Note: the PDK is modified. The flow below ran on IHP SG13G2 with a modified .lib file, in which the cells' delays, pin capacitances and power were randomly rescaled. The results are therefore not those of the original IHP SG13G2. The other PDK files (.lef, .gds, wire RC) are unchanged.

--- src/rtl/eda_scan_sequencer.sv ---
// Raster-scan seed sequencer: probes the visited-mark RAM and hands out the next unvisited pixel.
// Optional skip statistics (skip_cnt output) are enabled by defining EDA_SCAN_STATS_EN.
module eda_scan_sequencer #(
  parameter int I_WIDTH    = 8,
  parameter int J_WIDTH    = 8,
  parameter int ADDR_WIDTH = 16
) (
  input  logic                  clk,
  input  logic                  reset,
  input  logic                  start,
  input  logic [I_WIDTH-1:0]    cfg_last_row,
  input  logic [J_WIDTH-1:0]    cfg_last_col,
  input  logic                  advance,
  input  logic                  mark_valid,
  input  logic [ADDR_WIDTH-1:0] mark_addr,
  output logic                  vis_rd_en,
  output logic [ADDR_WIDTH-1:0] vis_rd_addr,
  input  logic                  vis_rd_data,
  output logic [I_WIDTH-1:0]    next_row,
  output logic [J_WIDTH-1:0]    next_col,
  output logic                  next_valid,
  output logic                  iterated_all,
`ifdef EDA_SCAN_STATS_EN
  output logic [ADDR_WIDTH:0]   skip_cnt,
`endif
  output logic                  busy
);

  typedef enum logic [2:0] {
    IDLE,
    PROBE,
    WAIT,
    HOLD,
    DONE
  } state_e;

  state_e                state_q, state_d;
  logic [I_WIDTH-1:0]    row_q, row_d;
  logic [J_WIDTH-1:0]    col_q, col_d;
  logic [I_WIDTH-1:0]    last_row_q, last_row_d;
  logic [J_WIDTH-1:0]    last_col_q, last_col_d;
  logic [I_WIDTH-1:0]    next_row_q, next_row_d;
  logic [J_WIDTH-1:0]    next_col_q, next_col_d;
  logic                  next_valid_q, next_valid_d;
  logic                  iterated_all_q, iterated_all_d;
  logic                  vis_rd_en_q, vis_rd_en_d;
  logic [ADDR_WIDTH-1:0] vis_rd_addr_q, vis_rd_addr_d;
  logic                  busy_q, busy_d;

  logic [ADDR_WIDTH-1:0] pos_addr;
  logic [ADDR_WIDTH-1:0] step_addr;
  logic [I_WIDTH-1:0]    step_row;
  logic [J_WIDTH-1:0]    step_col;
  logic                  at_last;
  logic                  mark_hit;
  logic                  wait_hit;

  // pos only moves on a step, so in HOLD it still equals the held seed address;
  // one comparator therefore serves both the in-flight probe and the held seed.
  always_comb begin
    pos_addr = {row_q, col_q};
    at_last  = (row_q == last_row_q) && (col_q == last_col_q);
    if (col_q == last_col_q) begin
      step_row = row_q + I_WIDTH'(1);
      step_col = '0;
    end else begin
      step_row = row_q;
      step_col = col_q + J_WIDTH'(1);
    end
    step_addr = {step_row, step_col};
    mark_hit  = mark_valid && (mark_addr == pos_addr);
    wait_hit  = vis_rd_data || mark_hit;
  end

  always_comb begin
    state_d        = state_q;
    row_d          = row_q;
    col_d          = col_q;
    last_row_d     = last_row_q;
    last_col_d     = last_col_q;
    next_row_d     = next_row_q;
    next_col_d     = next_col_q;
    next_valid_d   = next_valid_q;
    iterated_all_d = iterated_all_q;
    vis_rd_en_d    = 1'b0;
    vis_rd_addr_d  = vis_rd_addr_q;

    if (start) begin
      last_row_d     = cfg_last_row;
      last_col_d     = cfg_last_col;
      row_d          = '0;
      col_d          = '0;
      next_valid_d   = 1'b0;
      iterated_all_d = 1'b0;
      vis_rd_en_d    = 1'b1;
      vis_rd_addr_d  = '0;
      state_d        = PROBE;
    end else begin
      unique case (state_q)
        PROBE: state_d = WAIT;
        WAIT: begin
          if (!wait_hit) begin
            next_row_d   = row_q;
            next_col_d   = col_q;
            next_valid_d = 1'b1;
            state_d      = HOLD;
          end else if (at_last) begin
            iterated_all_d = 1'b1;
            state_d        = DONE;
          end else begin
            row_d         = step_row;
            col_d         = step_col;
            vis_rd_en_d   = 1'b1;
            vis_rd_addr_d = step_addr;
            state_d       = PROBE;
          end
        end
        HOLD: begin
          // Consumption and a snoop drop behave identically and never double-step.
          if (advance || mark_hit) begin
            next_valid_d = 1'b0;
            if (at_last) begin
              iterated_all_d = 1'b1;
              state_d        = DONE;
            end else begin
              row_d         = step_row;
              col_d         = step_col;
              vis_rd_en_d   = 1'b1;
              vis_rd_addr_d = step_addr;
              state_d       = PROBE;
            end
          end
        end
        default: state_d = state_q;
      endcase
    end

    busy_d = (state_d == PROBE) || (state_d == WAIT) || (state_d == HOLD);
  end

  always_ff @(posedge clk) begin
    if (reset) begin
      state_q        <= IDLE;
      row_q          <= '0;
      col_q          <= '0;
      last_row_q     <= '0;
      last_col_q     <= '0;
      next_row_q     <= '0;
      next_col_q     <= '0;
      next_valid_q   <= 1'b0;
      iterated_all_q <= 1'b0;
      vis_rd_en_q    <= 1'b0;
      vis_rd_addr_q  <= '0;
      busy_q         <= 1'b0;
    end else begin
      state_q        <= state_d;
      row_q          <= row_d;
      col_q          <= col_d;
      last_row_q     <= last_row_d;
      last_col_q     <= last_col_d;
      next_row_q     <= next_row_d;
      next_col_q     <= next_col_d;
      next_valid_q   <= next_valid_d;
      iterated_all_q <= iterated_all_d;
      vis_rd_en_q    <= vis_rd_en_d;
      vis_rd_addr_q  <= vis_rd_addr_d;
      busy_q         <= busy_d;
    end
  end

  assign vis_rd_en    = vis_rd_en_q;
  assign vis_rd_addr  = vis_rd_addr_q;
  assign next_row     = next_row_q;
  assign next_col     = next_col_q;
  assign next_valid   = next_valid_q;
  assign iterated_all = iterated_all_q;
  assign busy         = busy_q;

`ifdef EDA_SCAN_STATS_EN
  logic [ADDR_WIDTH:0] skip_cnt_q, skip_cnt_d;
  logic                skip_inc;

  // A dropped held seed counts only when it was not consumed in the same cycle.
  always_comb begin
    skip_inc   = !start && (((state_q == WAIT) && wait_hit) ||
                            ((state_q == HOLD) && mark_hit && !advance));
    skip_cnt_d = skip_cnt_q;
    if (start) begin
      skip_cnt_d = '0;
    end else if (skip_inc && (skip_cnt_q != '1)) begin
      skip_cnt_d = skip_cnt_q + (ADDR_WIDTH+1)'(1);
    end
  end

  always_ff @(posedge clk) begin
    if (reset) begin
      skip_cnt_q <= '0;
    end else begin
      skip_cnt_q <= skip_cnt_d;
    end
  end

  assign skip_cnt = skip_cnt_q;
`endif

endmodule
--- config.mk ---
export PLATFORM = ihp-sg13g2
export DESIGN_NAME = eda_scan_sequencer
export DESIGN_NICKNAME = d
export VERILOG_FILES = /design/src/rtl/eda_scan_sequencer.sv
export SDC_FILE = /design/constraint.sdc
export NUM_CORES = 1
export LEC_CHECK = 0
export BUFFER_PORTS_ARGS = -buffer_cell sg13g2_buf_2
export CORE_MARGIN = 35
export CORE_UTILIZATION = 59
export DETAILED_ROUTE_END_ITERATION = 8
export LIB_FILES = /design/modified/sg13g2_stdcell_typ_1p20V_25C.lib
export PLACE_DENSITY = 0.87
export SLEW_MARGIN = 20
export SYNTH_ARGS = -nofsm -noshare
export SYNTH_HDL_FRONTEND = slang
export SYNTH_SLANG_ARGS = --single-unit
--- constraint.sdc ---
create_clock -name clk -period 2.6 [get_ports clk]
set_input_delay 0.39 -clock clk [delete_from_list [all_inputs] [get_ports clk]]
set_output_delay 0.39 -clock clk [all_outputs]
set_load 0.01 [all_outputs]
--- ihp-sg13g2_excerpts/config.mk ---
# Excerpt of ihp-sg13g2/config.mk
# The design's config.mk overrides what is set with ?=.
export DONT_USE_CELLS += \
sg13g2_lgcp_1 \
sg13g2_sighold \
sg13g2_slgcp_1 \
sg13g2_dfrbp_2
export IO_PLACER_V ?= Metal2
export IO_PLACER_H ?= Metal3
export CORE_MARGIN ?= 17.5
export PLACE_DENSITY ?= 0.65
export MIN_ROUTING_LAYER    ?= Metal2
export MAX_ROUTING_LAYER    ?= Metal5
--- ihp-sg13g2_excerpts/tech.lef ---
# Excerpt of ihp-sg13g2/lef/sg13g2_tech.lef
LAYER Metal1
  TYPE ROUTING ;
  DIRECTION HORIZONTAL ;
  PITCH 0.42 ;
  WIDTH 0.16 ;
END Metal1
LAYER Metal2
  TYPE ROUTING ;
  DIRECTION VERTICAL ;
  PITCH 0.48 ;
  WIDTH 0.20 ;
END Metal2
LAYER Metal3
  TYPE ROUTING ;
  DIRECTION HORIZONTAL ;
  PITCH 0.42 ;
  WIDTH 0.20 ;
END Metal3
LAYER Metal4
  TYPE ROUTING ;
  DIRECTION VERTICAL ;
  PITCH 0.48 ;
  WIDTH 0.20 ;
END Metal4
LAYER Metal5
  TYPE ROUTING ;
  DIRECTION HORIZONTAL ;
  PITCH 0.42 ;
  WIDTH 0.20 ;
END Metal5
# Excerpt of ihp-sg13g2/lef/sg13g2_stdcell.lef
SITE CoreSite
  CLASS CORE ;
  SIZE 0.48 BY 3.78 ;
END CoreSite
--- ihp-sg13g2_excerpts/setRC.tcl ---
# Excerpt of ihp-sg13g2/setRC.tcl
# kohm/um and pF/um, for estimates until the routed wires are extracted.
set_layer_rc -layer Metal2 -resistance 2.53519E-03 -capacitance 1.69121E-04
set_layer_rc -layer Metal3 -resistance 1.54329E-03 -capacitance 1.82832E-04
set_layer_rc -layer Metal4 -resistance 6.31424E-04 -capacitance 1.66454E-04
set_layer_rc -layer Metal5 -resistance 6.84051E-04 -capacitance 8.57431E-05
set_wire_rc -signal -resistance 2.07259E-03 -capacitance 1.73072E-04
set_wire_rc -clock -resistance 2.48603E-03 -capacitance 1.44812E-04
--- ihp-sg13g2_excerpts/modified/cells.lib ---
/* Modified .lib (not the original IHP SG13G2 values) */
/* Excerpt of the modified library that the flow read. It holds, for a selection of cell families,
   the type with the most instances after synthesis (run 1). Some cells of the worst setup path
   after layout (run 1) are included. Delay tables are given for some arcs of that path, cut to the
   rows and columns near its slews and loads. The other tables are samples, cut to their first index
   points. Everything else is left out. */
/* /design/modified/sg13g2_stdcell_typ_1p20V_25C.lib (modified) */
library (sg13g2_stdcell_typ_1p20V_25C) {
  delay_model : table_lookup;
  capacitive_load_unit (1,pf);
  leakage_power_unit : "1pW";
  time_unit : "1ns";
  voltage_unit : "1V";
  nom_voltage : 1.2;
  power_lut_template (POWER_7x7ds1) {
    variable_1 : input_transition_time;
    variable_2 : total_output_net_capacitance;
  }
  lu_table_template (TIMING_DELAY_7x7ds1) {
    variable_1 : input_net_transition;
    variable_2 : total_output_net_capacitance;
  }
  power_lut_template (passive_POWER_7x1ds1) {
    variable_1 : input_transition_time;
  }
  cell (sg13g2_a21oi_1) {
    area : 9.072;
    cell_leakage_power : 67.5414;
    pin (Y) {
      direction : "output";
      function : "!((A1*A2)+B1)";
      timing () {
        related_pin : "A2";
        timing_sense : negative_unate;
        timing_type : combinational;
        cell_rise (TIMING_DELAY_7x7ds1) {
          index_1 ("0.0186, 0.0966");
          index_2 ("0.001, 0.0234, 0.039");
          values ( \
            "0.0576928, 0.195774, 0.290638", \
            "0.0872807, 0.230619, 0.325631" \
          );
        }
      }
      internal_power () {
        related_pin : "B1";
        rise_power (POWER_7x7ds1) {
          index_1 ("0.0186, 0.0966, 0.174");
          index_2 ("0.001, 0.0234");
          values ( \
            "0.00229297, 0.00275047", \
            "0.00223219, 0.00249601", \
            "0.00238965, 0.00241774" \
          );
        }
      }
    }
    pin (A1) {
      direction : "input";
      capacitance : 0.0029235;
    }
    pin (A2) {
      direction : "input";
      capacitance : 0.00295801;
    }
    pin (B1) {
      direction : "input";
      capacitance : 0.00279194;
    }
  }
  cell (sg13g2_and2_1) {
    area : 9.072;
    cell_leakage_power : 89.4465;
    pin (X) {
      direction : "output";
      function : "(A*B)";
    }
    pin (A) {
      direction : "input";
      capacitance : 0.00256799;
    }
    pin (B) {
      direction : "input";
      capacitance : 0.00256148;
    }
  }
  cell (sg13g2_and3_1) {
    area : 12.7008;
    pin (X) {
      direction : "output";
      function : "(A*B*C)";
      timing () {
        related_pin : "C";
        timing_sense : positive_unate;
        timing_type : combinational;
        cell_rise (TIMING_DELAY_7x7ds1) {
          index_1 ("0.174, 0.3294, 0.6408");
          index_2 ("0.001, 0.0234");
          values ( \
            "0.146668, 0.221038", \
            "0.177101, 0.25434", \
            "0.220975, 0.304243" \
          );
        }
      }
    }
    pin (A) {
      direction : "input";
      capacitance : 0.00256108;
    }
    pin (B) {
      direction : "input";
      capacitance : 0.00253955;
    }
    pin (C) {
      direction : "input";
      capacitance : 0.0025477;
    }
  }
  cell (sg13g2_buf_1) {
    area : 7.2576;
    cell_leakage_power : 44.1268;
    pin (X) {
      direction : "output";
      function : "A";
      timing () {
        related_pin : "A";
        timing_sense : positive_unate;
        timing_type : combinational;
        cell_fall (TIMING_DELAY_7x7ds1) {
          index_1 ("0.174, 0.3294");
          index_2 ("0.0234, 0.039, 0.0648");
          values ( \
            "0.135675, 0.164773, 0.212575", \
            "0.161509, 0.190528, 0.238383" \
          );
        }
      }
    }
    pin (A) {
      direction : "input";
      capacitance : 0.00264817;
    }
  }
  cell (sg13g2_dfrbpq_1) {
    area : 48.9888;
    cell_leakage_power : 239.943;
    pin (Q) {
      direction : "output";
      function : "IQ";
      timing () {
        related_pin : "CLK";
        timing_sense : non_unate;
        timing_type : rising_edge;
        cell_rise (TIMING_DELAY_7x7ds1) {
          index_1 ("0.0186, 0.0966, 0.174");
          index_2 ("0.039, 0.0648, 0.108");
          values ( \
            "0.296657, 0.377151, 0.511038", \
            "0.33951, 0.419604, 0.553579", \
            "0.368112, 0.448193, 0.582127" \
          );
        }
      }
    }
    pin (CLK) {
      direction : "input";
      capacitance : 0.00254811;
      internal_power () {
        rise_power (passive_POWER_7x1ds1) {
          index_1 ("0.0186, 0.0966");
          values ( \
            "0.0118201, 0.0114067" \
          );
        }
      }
    }
    pin (D) {
      direction : "input";
      capacitance : 0.00130605;
    }
    pin (RESET_B) {
      direction : "input";
      capacitance : 0.00467973;
    }
    ff (IQ,IQN) {
      clear : "RESET_B'";
      clocked_on : "CLK";
      next_state : "D";
    }
  }
  cell (sg13g2_inv_1) {
    area : 5.4432;
    cell_leakage_power : 21.4211;
    pin (Y) {
      direction : "output";
      function : "!(A)";
      timing () {
        related_pin : "A";
        timing_sense : negative_unate;
        timing_type : combinational;
        cell_rise (TIMING_DELAY_7x7ds1) {
          index_1 ("0.0186, 0.0966");
          index_2 ("0.001, 0.0234");
          values ( \
            "0.0170687, 0.0704644", \
            "0.0330617, 0.105725" \
          );
        }
      }
    }
    pin (A) {
      direction : "input";
      capacitance : 0.00309685;
    }
  }
  cell (sg13g2_mux2_1) {
    area : 18.144;
    cell_leakage_power : 83.7553;
    pin (X) {
      direction : "output";
      function : "(!S*A0)+(S*A1)";
      timing () {
        related_pin : "A0";
        timing_sense : positive_unate;
        timing_type : combinational;
        cell_rise (TIMING_DELAY_7x7ds1) {
          index_1 ("0.0186, 0.0966, 0.174");
          index_2 ("0.001, 0.0234");
          values ( \
            "0.0567666, 0.107509", \
            "0.0822841, 0.133266", \
            "0.0996486, 0.151272" \
          );
        }
      }
    }
    pin (A0) {
      direction : "input";
      capacitance : 0.00275274;
    }
    pin (A1) {
      direction : "input";
      capacitance : 0.00285576;
    }
    pin (S) {
      direction : "input";
      capacitance : 0.00499981;
    }
  }
  cell (sg13g2_nand2_1) {
    area : 7.2576;
    cell_leakage_power : 30.8733;
    pin (Y) {
      direction : "output";
      function : "!(A*B)";
      timing () {
        related_pin : "A";
        timing_sense : negative_unate;
        timing_type : combinational;
        cell_rise (TIMING_DELAY_7x7ds1) {
          index_1 ("0.0186, 0.0966");
          index_2 ("0.001, 0.0234");
          values ( \
            "0.022718, 0.0868603", \
            "0.0437056, 0.129513" \
          );
        }
      }
      internal_power () {
        related_pin : "B";
        rise_power (POWER_7x7ds1) {
          index_1 ("0.0186, 0.0966");
          index_2 ("0.001, 0.0234");
          values ( \
            "0.00147698, 0.00158869", \
            "0.00136147, 0.00148561" \
          );
        }
      }
    }
    pin (A) {
      direction : "input";
      capacitance : 0.00320338;
    }
    pin (B) {
      direction : "input";
      capacitance : 0.00330571;
    }
  }
  cell (sg13g2_nor2_1) {
    area : 7.2576;
    cell_leakage_power : 47.2664;
    pin (Y) {
      direction : "output";
      function : "!(A+B)";
    }
    pin (A) {
      direction : "input";
      capacitance : 0.00380085;
    }
    pin (B) {
      direction : "input";
      capacitance : 0.00364882;
    }
  }
  cell (sg13g2_nor4_1) {
    area : 10.8864;
    pin (Y) {
      direction : "output";
      function : "!(A+B+C+D)";
      timing () {
        related_pin : "A";
        timing_sense : negative_unate;
        timing_type : combinational;
        cell_rise (TIMING_DELAY_7x7ds1) {
          index_1 ("0.0186, 0.0966, 0.174");
          index_2 ("0.001, 0.0234");
          values ( \
            "0.092696, 0.306082", \
            "0.112929, 0.326938", \
            "0.12641, 0.342386" \
          );
        }
      }
    }
    pin (A) {
      direction : "input";
      capacitance : 0.00373344;
    }
    pin (B) {
      direction : "input";
      capacitance : 0.00375375;
    }
    pin (C) {
      direction : "input";
      capacitance : 0.00371541;
    }
    pin (D) {
      direction : "input";
      capacitance : 0.00354074;
    }
  }
  cell (sg13g2_o21ai_1) {
    area : 9.072;
    cell_leakage_power : 50.656;
    pin (Y) {
      direction : "output";
      function : "!((A1+A2)*B1)";
      timing () {
        related_pin : "A1";
        timing_sense : negative_unate;
        timing_type : combinational;
        cell_rise (TIMING_DELAY_7x7ds1) {
          index_1 ("0.0186, 0.0966");
          index_2 ("0.001, 0.0234, 0.039");
          values ( \
            "0.0648363, 0.216918, 0.321054", \
            "0.0924879, 0.248351, 0.352762" \
          );
        }
      }
    }
    pin (A1) {
      direction : "input";
      capacitance : 0.0032704;
    }
    pin (A2) {
      direction : "input";
      capacitance : 0.00324038;
    }
    pin (B1) {
      direction : "input";
      capacitance : 0.00311334;
    }
  }
  cell (sg13g2_or2_1) {
    area : 9.072;
    cell_leakage_power : 59.7454;
    pin (X) {
      direction : "output";
      function : "(A+B)";
    }
    pin (A) {
      direction : "input";
      capacitance : 0.00229594;
    }
    pin (B) {
      direction : "input";
      capacitance : 0.00213632;
    }
  }
  cell (sg13g2_or3_1) {
    area : 12.7008;
    pin (X) {
      direction : "output";
      function : "(A+B+C)";
      timing () {
        related_pin : "B";
        timing_sense : positive_unate;
        timing_type : combinational;
        cell_fall (TIMING_DELAY_7x7ds1) {
          index_1 ("0.0186, 0.0966");
          index_2 ("0.001, 0.0234");
          values ( \
            "0.138356, 0.219342", \
            "0.168774, 0.250049" \
          );
        }
      }
    }
    pin (A) {
      direction : "input";
      capacitance : 0.00241263;
    }
    pin (B) {
      direction : "input";
      capacitance : 0.0023507;
    }
    pin (C) {
      direction : "input";
      capacitance : 0.00223486;
    }
  }
  cell (sg13g2_tiehi) {
    area : 7.2576;
    cell_leakage_power : 21.4845;
    pin (L_HI) {
      direction : "output";
      function : "1";
    }
  }
  cell (sg13g2_xnor2_1) {
    area : 14.5152;
    cell_leakage_power : 124.651;
    pin (Y) {
      direction : "output";
      function : "!(A^B)";
    }
    pin (A) {
      direction : "input";
      capacitance : 0.00708346;
    }
    pin (B) {
      direction : "input";
      capacitance : 0.00641127;
    }
  }
  cell (sg13g2_xor2_1) {
    area : 14.5152;
    pin (X) {
      direction : "output";
      function : "(A^B)";
      timing () {
        related_pin : "A";
        timing_sense : non_unate;
        timing_type : combinational;
        cell_fall (TIMING_DELAY_7x7ds1) {
          index_1 ("0.174, 0.3294");
          index_2 ("0.001, 0.0234");
          values ( \
            "0.072016, 0.162762", \
            "0.0926632, 0.204363" \
          );
        }
      }
    }
    pin (A) {
      direction : "input";
      capacitance : 0.00723904;
    }
    pin (B) {
      direction : "input";
      capacitance : 0.00647087;
    }
  }
}
Results with the modified .lib:
# Cells and area after synthesis (run 1), for the excerpt's cell types
# synth_cells_by_type
lib_cell	n	area_um2
dfrbpq_1	55	2694.4
nand2_1	53	384.7
a21oi_1	48	435.5
nor2_1	23	166.9
xnor2_1	17	246.8
o21ai_1	17	154.2
xor2_1	15	217.7
buf_1	13	94.3
inv_1	12	65.3
and2_1	10	90.7
or2_1	10	90.7
nor4_1	4	43.5
mux2_1	3	54.4
and3_1	2	25.4
or3_1	2	25.4
tiehi	1	7.3
types not in the excerpt (19)	72	814.6
total	357	5611.9

# Worst setup path after layout (run 1), arc by arc
# With extracted wires. A load is pins plus wire; the timer also models wire resistance, so a delay can differ from the table's value at that load.
# layout_launch
path_kind	register to register
launch_clk_at_ns	0.1918
# layout_arcs
lib_cell	arc	edges	wire_delay_in_ns	in_slew_ns	fanout	load_pF	arc_delay_ns
dfrbpq_1	CLK to Q	rise to rise	0.0000	0.0419	6	0.0413	0.3163
xor2_1	A to X	rise to fall	0.0008	0.1930	1	0.0084	0.1052
nor4_1	A to Y	fall to rise	0.0002	0.0658	3	0.0152	0.2400
and3_1	C to X	rise to rise	0.0002	0.2413	4	0.0160	0.2105
a21oi_1	A1 to Y	rise to fall	0.0000	0.0798	7	0.0362	0.2307
buf_1	A to X	fall to fall	0.0004	0.2309	8	0.0336	0.1639
or3_1	B to X	fall to fall	0.0005	0.0923	1	0.0082	0.1930
a21oi_1	A2 to Y	fall to rise	0.0001	0.0535	1	0.0064	0.1050
# layout_capture
arrival_ns	1.7587
required_ns	2.6387
path_slack_ns	0.8800

Results with the modified .lib:
==> flow_summary_export.csv, run 1 <==
group,metric,value,unit
status,status,"finished clean",
synth,syn-instance-count,357,
clocking,clock_path_buffers,2,
synth,synth.distinct_cells,35,
drt,vias_per_cell,5.84,
timing,final.min_clock_period,1720,ps
clocking,postCtsHoldBufs,0,
layout,drive_gt1_frac,0.176,
clocking,cts_buffers,9,
setup_path,critical-path-top-delay-family,"simple AND/OR/NAND/NOR gates",
setup_path,path_buf_inv,1,
timing,finalMaxSlewViolations,0,
clocking,cts-root-buf,"buf_4",
placement,dp_hpwl,10.6,mm
timing,setup_viol_count_final,0,
layout,antenna_cells,0,
drt,drt_drc_violations_left,0,
drt,detail_route.wl_per_cell,25.8,um
placement,placed_cell_area,6680,um2
die,die_y,168,um
drt,ant_nets,0,
die,rows,25,
layout,stdcell_area,6820,um2
clocking,h-tree-depth,3,
global_routing,grt_antenna_before_repair,0,
global_routing,grt_pass1_vias,2916,
placement,gp_congestion,0.503,
global_routing,grtUsageTotal,0.0612,
global_routing,grt_max_degree,9,
die,tap_cells,0,
die,ios,74,
synth,ys_ff_latch,55,
setup_path,max_stage_delay,320,ps
drt,num_vias,2922,
synth,ys_seq_area_frac,0.480,
timing,rsz0062_at_grt,"false",
layout,instances_no_fill,500,
clocking,clk_pin_slew,40,ps
layout,area_growth,21.5,%
pwr,power,1.62,mW
die,die_w,168,um
synth,synth_area,5610,um2
synth,yosysWarnings,1,
clocking,clk_latency,190,ps
setup_path,critical_path.max_fanout,8,
run,cap_violations,0,
clocking,cts_tree,"done",
setup_path,cp_data_arrival_time,1760,ps
timing,timing.final.crit_share,0.662,
clocking,numClockSinks,55,
timing,final-hold-violation-count,0,
setup_path,cp-end-kind,"flop",
layout,utilization,0.740,
synth,syn_area_per_cell,15.7,um2
setup_path,path_cells,"xor2_1, nor4_1, and3_1, a21oi_1, buf_1, or3_1, a21oi_1",
setup_path,required,2640,ps
timing,worst_pin_slew,338,ps
clocking,postCtsSetupBuffers,0,
global_routing,grt_pass1_wl,19.7,mm
timing,slew_headroom,0.865,
timing,finClkSkew,4.23,ps
clocking,cts_resized,0,
setup_path,startpoint_type,"flop",
die,initial_utilization,0.609,
timing,max_freq,581,MHz
drt,drt_iter0_markers,186,
pwr,p_leak,72.9,nW
synth,synth_area_leaders,"dfrbpq_1 (48%), a21oi_1 (7.8%), nand2_1 (6.9%), xnor2_1 (4.4%), xor2_1 (3.9%)",
pwr,p_per_area,238,nW/um2
timing,setup_tns,0,ps
hold_path,hold_class,"reg2reg",
drt,routed_wirelength,12.9,mm
pwr,peakVddDrop,2.07,mV
global_routing,grt-ovfl-total,0,
setup_path,path_common_cell,"a21oi_1",
setup_path,path_class,"reg2reg",
timing,finalWorstSetupSlack,880,ps
timing,worst_hold_slack,326,ps
placement,dp_cells,490,
timing,fanout_violations,0,
layout,final_nets,539,
synth,synth_top_area_frac,0.480,
placement,place_ws,812,ps
drt,drt_pass1_iterations,4,
placement,io_buffer_count,73,
die,dieArea,28100,um2
synth,synth_top_cell_by_area,"dfrbpq_1",
setup_path,crit_slowest_cell,"dfrbpq_1",
die,coreArea,9210,um2
==> sequential cells by signal, summed over array words and instances (netlist names), 3 cells and up <==
register and cells:
last_col_q 8, last_row_q 8, next_col 8, next_row 8, state_q 3, vis_rd_addr 15
==> power by group <==
part | internal [mW] | switching [mW]
sequential | 1.24 | 0.00883
combinational | 0.0334 | 0.0757
clock | 0.0964 | 0.165
total | 1.37 | 0.249
==> worst register-to-register path, stage delays in order (launching register included) <==
cell      delay [ps]
dfrbpq_1         320
xor2_1           110
nor4_1           240
and3_1           210
a21oi_1          230
buf_1            160
or3_1            190
a21oi_1          110
==> cell usage after synthesis <==
library cell and n:
a21o_1 2, a21oi_1 48, a21oi_2 1, a221oi_1 6
a22oi_1 2, and2_1 10, and2_2 1, and3_1 2
and4_1 4, buf_1 13, buf_2 4, buf_4 1
buf_8 1, dfrbpq_1 55, inv_1 12, mux2_1 3
nand2_1 53, nand2_2 1, nand2b_1 1, nand3_1 20
nand3b_1 2, nand4_1 12, nor2_1 23, nor2b_1 2
nor3_1 7, nor4_1 4, nor4_2 2, o21ai_1 17
or2_1 10, or2_2 1, or3_1 2, or4_1 2
tiehi 1, xnor2_1 17, xor2_1 15
==> routing by layer <==
layer / routed length (um) / vias up / GRT usage / part of all wire
Metal5: 8 / - / 0 / 0.00062
Metal4: 623 / 2 / 0 / 0.048
Metal2: 6720 / 1300 / 0.159 / 0.52
Metal3: 5540 / 115 / 0.0928 / 0.43
Metal1: - / 1505 / - / -
==> layout make-up <==
| class | instances | area [um2] |
|---|---|---|
| tie | 55 | 399 |
| inverter | 12 | 65.3 |
| fill | 445 | 2390 |
| timing repair buffer | 98 | 844 |
| clock buffer | 10 | 138 |
| multi-input combinational | 270 | 2680 |
| sequential | 55 | 2690 |
==> kinds of logic (layout without fill, tap and decap cells) <==
| logic type | Yosys count | count (layout) | share of synthesized area |
|---|---|---|---|
| compound gates | 76 | 76 | 0.132 |
| xor+xnor | 32 | 32 | 0.0828 |
| buf+inv | 31 | 120 | 0.0417 |
| flops | 55 | 55 | 0.480 |
| mux | 3 | 3 | 0.00970 |
| other cells | 1 | 55 | 0.00129 |
| simple gates | 159 | 159 | 0.253 |
==> cells in the final DEF (no fill, tap or decap), types with 3 or more instances in the layout <==
cell       n
a21oi_1   48
a221oi_1   6
and2_1    10
and4_1     4
buf_1     26
buf_2     73
buf_4      9
dfrbpq_1  55
inv_1     12
mux2_1     3
nand2_1   53
nand3_1   20
nand4_1   12
nor2_1    23
nor3_1     7
nor4_1     4
o21ai_1   17
or2_1     10
tiehi     55
xnor2_1   17
xor2_1    15
==> worst paths after layout <==
check	start	end	slack, ps	cells past startpoint
max reg2reg	vis_rd_addr[14]	vis_rd_addr[13]	880	7
min	next_col[1]	next_col[1]	330	2
min reg2reg	next_col[1]	next_col[1]	330	2
max	vis_rd_addr[14]	vis_rd_addr[13]	880	7
Power figures use the tool's default switching activity.
==> run 2: changes to the inputs <==
Settings changed: ABC_AREA from default to 1, CORE_UTILIZATION 59 to 56, PLACE_DENSITY 0.87 to 0.82.
Clock period 2.6 ns to 1.6 ns, I/O delays scaled along.
Results with the modified .lib:
==> flow_summary_export.csv, run 2 <==
group,metric,value,unit
timing,worst_pin_slew,198,ps
placement,io_buffer_count,73,
placement,dp_hpwl,10.5,mm
setup_path,crit_slowest_cell,"dfrbpq_1",
global_routing,grt-ovfl-total,0,
setup_path,cp-end-kind,"flop",
timing,slew_headroom,0.921,
die,rows,26,
drt,wl_metal2,6.41,mm
global_routing,grt_max_degree,9,
setup_path,max_stage_delay,290,ps
clocking,numClockSinks,55,
die,tap_cells,0,
global_routing,grt_antenna_before_repair,0,
timing,worst_hold_slack,176,ps
layout,layout_common_cells,"buf_2 (73), nor2_1 (56), inv_1 (56), tiehi (55), dfrbpq_1 (50)",
run,cap_violations,0,
pwr,combPwrFrac,0.072,
drt,wl_metal4,451,um
global_routing,grt_pass1_wl,18.6,mm
timing,setup_viol_count_final,0,
timing,max_freq,688,MHz
setup_path,cp_data_arrival_time,1490,ps
drt,routed_wirelength,12.4,mm
placement,place_ws,143,ps
global_routing,grt_pass1_vias,2860,
pwr,p_switching,0.412,mW
synth,synth_area,5800,um2
clocking,h-tree-depth,3,
pwr,p_int,2.26,mW
layout,final_nets,598,
pwr,power.share.sequential,0.770,
timing,timing.final.crit_share,0.909,
layout,stdcell_area,7090,um2
layout,instances_no_fill,559,
setup_path,path_class,"reg2reg",
placement,dp_cells,548,
timing,final.min_clock_period,1450,ps
layout,antenna_cells,0,
clocking,cts-root-buf,"buf_4",
drt,detail_route.wl_per_cell,22.1,um
layout,fillCellCount,525,
die,die_y,172,um
pwr,power,2.67,mW
placement,gp_congestion,0.518,
drt,vias_per_cell,5.16,
hold_path,hold_class,"in2reg",
pwr,clockPowerShare,0.158,
drt,num_vias,2886,
synth,synth_area_leaders,"dfrbpq_1 (46%), nor2_1 (7.0%), a21oi_1 (6.4%), o21ai_1 (5.6%), inv_1 (5.3%)",
global_routing,grtUsageTotal,0.0573,
drt,drt_pass1_iterations,4,
die,die_w,172,um
setup_path,critical_path.max_fanout,5,
synth,synth.distinct_cells,24,
clocking,clock_path_buffers,2,
layout,utilization,0.713,
die,coreArea,9950,um2
synth,synth_top_cell_by_area,"dfrbpq_1",
pwr,peakVddDrop,5.24,mV
drt,ant_nets,0,
status,status,"finished clean",
clocking,clk_pin_slew,40,ps
die,initial_utilization,0.583,
setup_path,startpoint_type,"flop",
synth,ys_ff_latch,55,
timing,setup_tns,0,ps
die,dieArea,29500,um2
synth,ys.flop_type,"dfrbpq_1",
layout,area_growth,22.3,%
die,ios,74,
layout,drive_gt1_frac,0.233,
drt,highest_layer,"Metal4",
drt,drt_drc_violations_left,0,
timing,finalWorstSetupSlack,146,ps
synth,syn-instance-count,400,
timing,finClkSkew,4.12,ps
synth,ys_seq_area_frac,0.464,
setup_path,path_common_cell,"nor2_1",
synth,synth_top_area_frac,0.464,
placement,placed_cell_area,6910,um2
setup_path,required,1640,ps
synth,synthTopCellsByCount,"inv_1 (56), nor2_1 (56), dfrbpq_1 (55), a21oi_1 (41), o21ai_1 (36)",
pwr,p_leak,85.2,nW
timing,fanout_violations,0,
synth,yosysWarnings,1,
pwr,switching_share,0.154,
timing,final-hold-violation-count,0,
setup_path,path_cells,"nor2_1, nor2_2, nand2_2, nor2b_2, nand2_2, nor3_2, nor2b_1, nor2b_1, nor2_1, nor2_2, buf_1, nor2_1, nor3_1",
synth,syn_area_per_cell,14.5,um2
drt,drt_iter0_markers,166,
drt,wl_metal3,5.52,mm
layout,largest_reg_flops,15,
pwr,p_per_area,376,nW/um2
layout,final_common_cell,"buf_2",
clocking,clk_latency,190,ps
clocking,cts_tree,"done",
timing,finalMaxSlewViolations,0,
clocking,cts_buffers,9,
-- run 2: changes by cell type after synthesis, moves of 8 or more --
cell	before	now
nor2_1	23	56
and2_1	10	2
inv_1	12	56
nor2_2	0	14
nand2_1	53	12
o21ai_1	17	36
nand3_1	20	1
nor3_1	7	30
nor2b_1	2	18
nand2_2	1	11
or2_1	10	0
nand4_1	12	0
-- run 2: final cells by class --
cell class | instances | area (um2) | share of cell area
Clock buffer | 10 | 138 | 0.0194
Inverter | 67 | 399 | 0.0563
Multi-Input combinational cell | 262 | 2510 | 0.353
Sequential cell | 55 | 2700 | 0.381
Tie cell | 55 | 399 | 0.0563
Timing Repair Buffer | 110 | 947 | 0.134
-- run 2: path summary, 6_finish.rpt --
path / from / to / slack, ps / cells past startpoint
max: vis_rd_addr[6] / vis_rd_addr[1] / 150 / 13
min: reset / state_q[1] / 180 / 2
max reg2reg: vis_rd_addr[6] / vis_rd_addr[1] / 150 / 13
min reg2reg: next_col[1] / next_col[1] / 310 / 2
-- run 2: logic make-up after synthesis --
family / Yosys count / synth area share
and+or+nand+nor: 157 / 0.240
other: 1 / 0.00125
buffers and inverters: 82 / 0.104
AOI/OAI and AO/OA: 77 / 0.120
DFF: 55 / 0.464
xor gates and xnor gates: 28 / 0.0701
-- run 2: power groups by stage --
stage	clock network, mW	registers, mW	logic (mW)
2_1_floorplan	0	2.07	0.116
3_5_place_dp	0	2.08	0.187
4_1_cts	0.439	2.05	0.188
5_1_grt	0.484	2.05	0.218
6_report	0.422	2.05	0.191
3_3_place_gp	0	2.08	0.182
-- run 2: critical path: cells and delay by family (launching register included) --
kind	cells	cell delay (ps)
DFF	1	290
and+or+nand+nor	12	880
buffers and inverters	1	120
-- run 2: layer usage --
layer / up-vias / GRT usage
Metal1: 1572 / -
Metal2: 1236 / 0.144
Metal3: 78 / 0.0904
Metal4: 0 / 0
Metal5: - / 0
-- run 2: what timing repair did --
item / in CTS / in global routing
hold buffers: 0 / 0
setup endpoints to repair: 0 / 23
setup buffers: 0 / 1
resized for setup: 0 / 6
==> run 3: changes to the inputs <==
--- a/config.mk
+++ b/config.mk
@@ -9,8 +9,8 @@
 export BUFFER_PORTS_ARGS = -buffer_cell sg13g2_buf_2
 export CORE_MARGIN = 35
-export CORE_UTILIZATION = 56
+export CORE_UTILIZATION = 50
 export DETAILED_ROUTE_END_ITERATION = 8
 export LIB_FILES = /design/modified/sg13g2_stdcell_typ_1p20V_25C.lib
-export PLACE_DENSITY = 0.82
+export PLACE_DENSITY = 0.75
 export SLEW_MARGIN = 20
 export SYNTH_ARGS = -nofsm -noshare
==> constraint.sdc (replaced) <==
create_clock -name clk -period 1.6 [get_ports clk]
set_input_delay 0.24 -clock clk [delete_from_list [all_inputs] [get_ports clk]]
set_output_delay 0.24 -clock clk [all_outputs]
set_load 0.05 [all_outputs]
Results with the modified .lib:
==> flow_summary_export.csv, run 3 (synthesized netlist as in run 2, its figures left out) <==
group,metric,value,unit
status,status,"finished clean",
pwr,p_switching,0.439,mW
clocking,clock_path_buffers,2,
setup_path,r2r_setup_slack,80,ps
timing,finalWorstSetupSlack,81.9,ps
drt,highest_layer,"Metal4",
die,die_y,178,um
global_routing,grt_max_degree,9,
setup_path,path_class,"reg2reg",
clocking,numClockSinks,55,
layout,final_nets,600,
layout,final_common_cell,"buf_2",
global_routing,grt_pass1_wl,19.9,mm
die,rows,27,
run,cap_violations,0,
timing,worst_pin_slew,209,ps
timing,max_freq,659,MHz
layout,layout_common_cells,"buf_2 (78), nor2_1 (56), inv_1 (56), tiehi (55), dfrbpq_1 (45)",
global_routing,grt_antenna_before_repair,0,
timing,setup_viol_count_final,0,
drt,drt_pass1_iterations,4,
drt,drt_drc_violations_left,0,
pwr,peakVddDrop,6.24,mV
drt,wl_metal4,695,um
drt,routed_wirelength,13.2,mm
layout,drive_gt1_frac,0.248,
die,initial_utilization,0.529,
drt,wl_metal2,6.85,mm
timing,finalMaxSlewViolations,0,
clocking,cts_buffers,9,
clocking,postCtsHoldBufs,0,
setup_path,cp-end-kind,"flop",
pwr,power,2.70,mW
setup_path,startpoint_type,"flop",
setup_path,critical_path.max_fanout,8,
global_routing,grt_pass1_vias,2926,
die,coreArea,11000,um2
die,dieArea,31600,um2
die,ios,74,
pwr,combPwrFrac,0.077,
global_routing,grt-ovfl-total,0,
placement,dp_cells,549,
timing,setup_tns,0,ps
clocking,h-tree-depth,3,
pwr,switching_share,0.163,
clocking,cts-root-buf,"buf_4",
drt,num_vias,2915,
die,die_w,178,um
layout,antenna_cells,0,
layout,largest_reg_flops,15,
layout,area_growth,22.6,%
setup_path,required,1640,ps
setup_path,cp_data_arrival_time,1560,ps
clocking,clk_pin_slew,40,ps
pwr,clockPowerShare,0.161,
drt,drt_iter0_markers,164,
timing,timing.final.crit_share,0.949,
drt,vias_per_cell,5.20,
timing,final.min_clock_period,1520,ps
clocking,cts_tree,"done",
clocking,clk_latency,190,ps
pwr,power.share.sequential,0.762,
timing,slew_headroom,0.917,
layout,instances_no_fill,561,
drt,ant_nets,0,
global_routing,grtUsageTotal,0.0571,
die,tap_cells,0,
placement,place_ws,35.8,ps
pwr,p_int,2.26,mW
timing,final-hold-violation-count,0,
pwr,p_leak,108,nW
placement,io_buffer_count,73,
timing,finClkSkew,6.62,ps
placement,dp_hpwl,11.2,mm
drt,wl_metal3,5.68,mm
pwr,p_per_area,379,nW/um2
layout,utilization,0.648,
placement,gp_congestion,0.525,
timing,fanout_violations,0,
hold_path,hold_class,"in2reg",
drt,detail_route.wl_per_cell,23.6,um
==> run 3: timing repair <==
action	4_1_cts	5_1_grt
resized for setup	0	10
endpoints found under the setup margin	0	25
setup buffers	0	2
==> run 3: metal layers <==
metal,up-vias,global-route usage
Metal5,-,0
Metal2,1256,0.143
Metal3,82,0.0888
Metal4,0,0.00210
Metal1,1577,-
==> run 3: final timing paths <==
path | start | endpoint | depth (start not counted)
setup reg to reg | row_q[7] | row_q[7] | 14
hold reg to reg | next_row[5] | next_row[5] | 2
setup / recovery | row_q[7] | row_q[7] | 14
hold / removal | reset | state_q[1] | 2
==> run 3: final cells by class <==
| class | count | area [um2] |
|---|---|---|
| inverter | 67 | 399 |
| clock buffer | 10 | 138 |
| timing repair buffer | 112 | 962 |
| fill | 608 | 3860 |
| tie | 55 | 399 |
| sequential | 55 | 2710 |
| multi-input combinational | 262 | 2500 |
==> run 3: power groups by stage <==
stage	logic (mW)	registers (mW)	clock network, mW
after floorplan	0.116	2.09	0
after CTS	0.205	2.05	0.462
final	0.208	2.05	0.434
after global routing	0.235	2.05	0.504
after global placement	0.199	2.08	0
after detailed placement	0.205	2.08	0
==> run 3: metrics by stage <==
step,hold WS [ps],instance area (um2)
2_1_floorplan,293,6190
3_3_place_gp,294,6940
3_5_place_dp,301,6940
4_1_cts,164,7070
5_1_grt,162,7110
6_report,185,7110
==> run 3: worst max-delay path, cell delays in order, from the launching register on <==
cell and delay (ps):
dfrbpq_2 270, inv_2 50, nor2_1 40, nor2_2 50
nand2_2 60, nor2_2 50, nand2_2 60, nor3_2 150
nor2b_1 90, nor2b_1 80, nor2_1 100, buf_1 140
nor3_1 90, nor2b_1 60, nor3_1 100
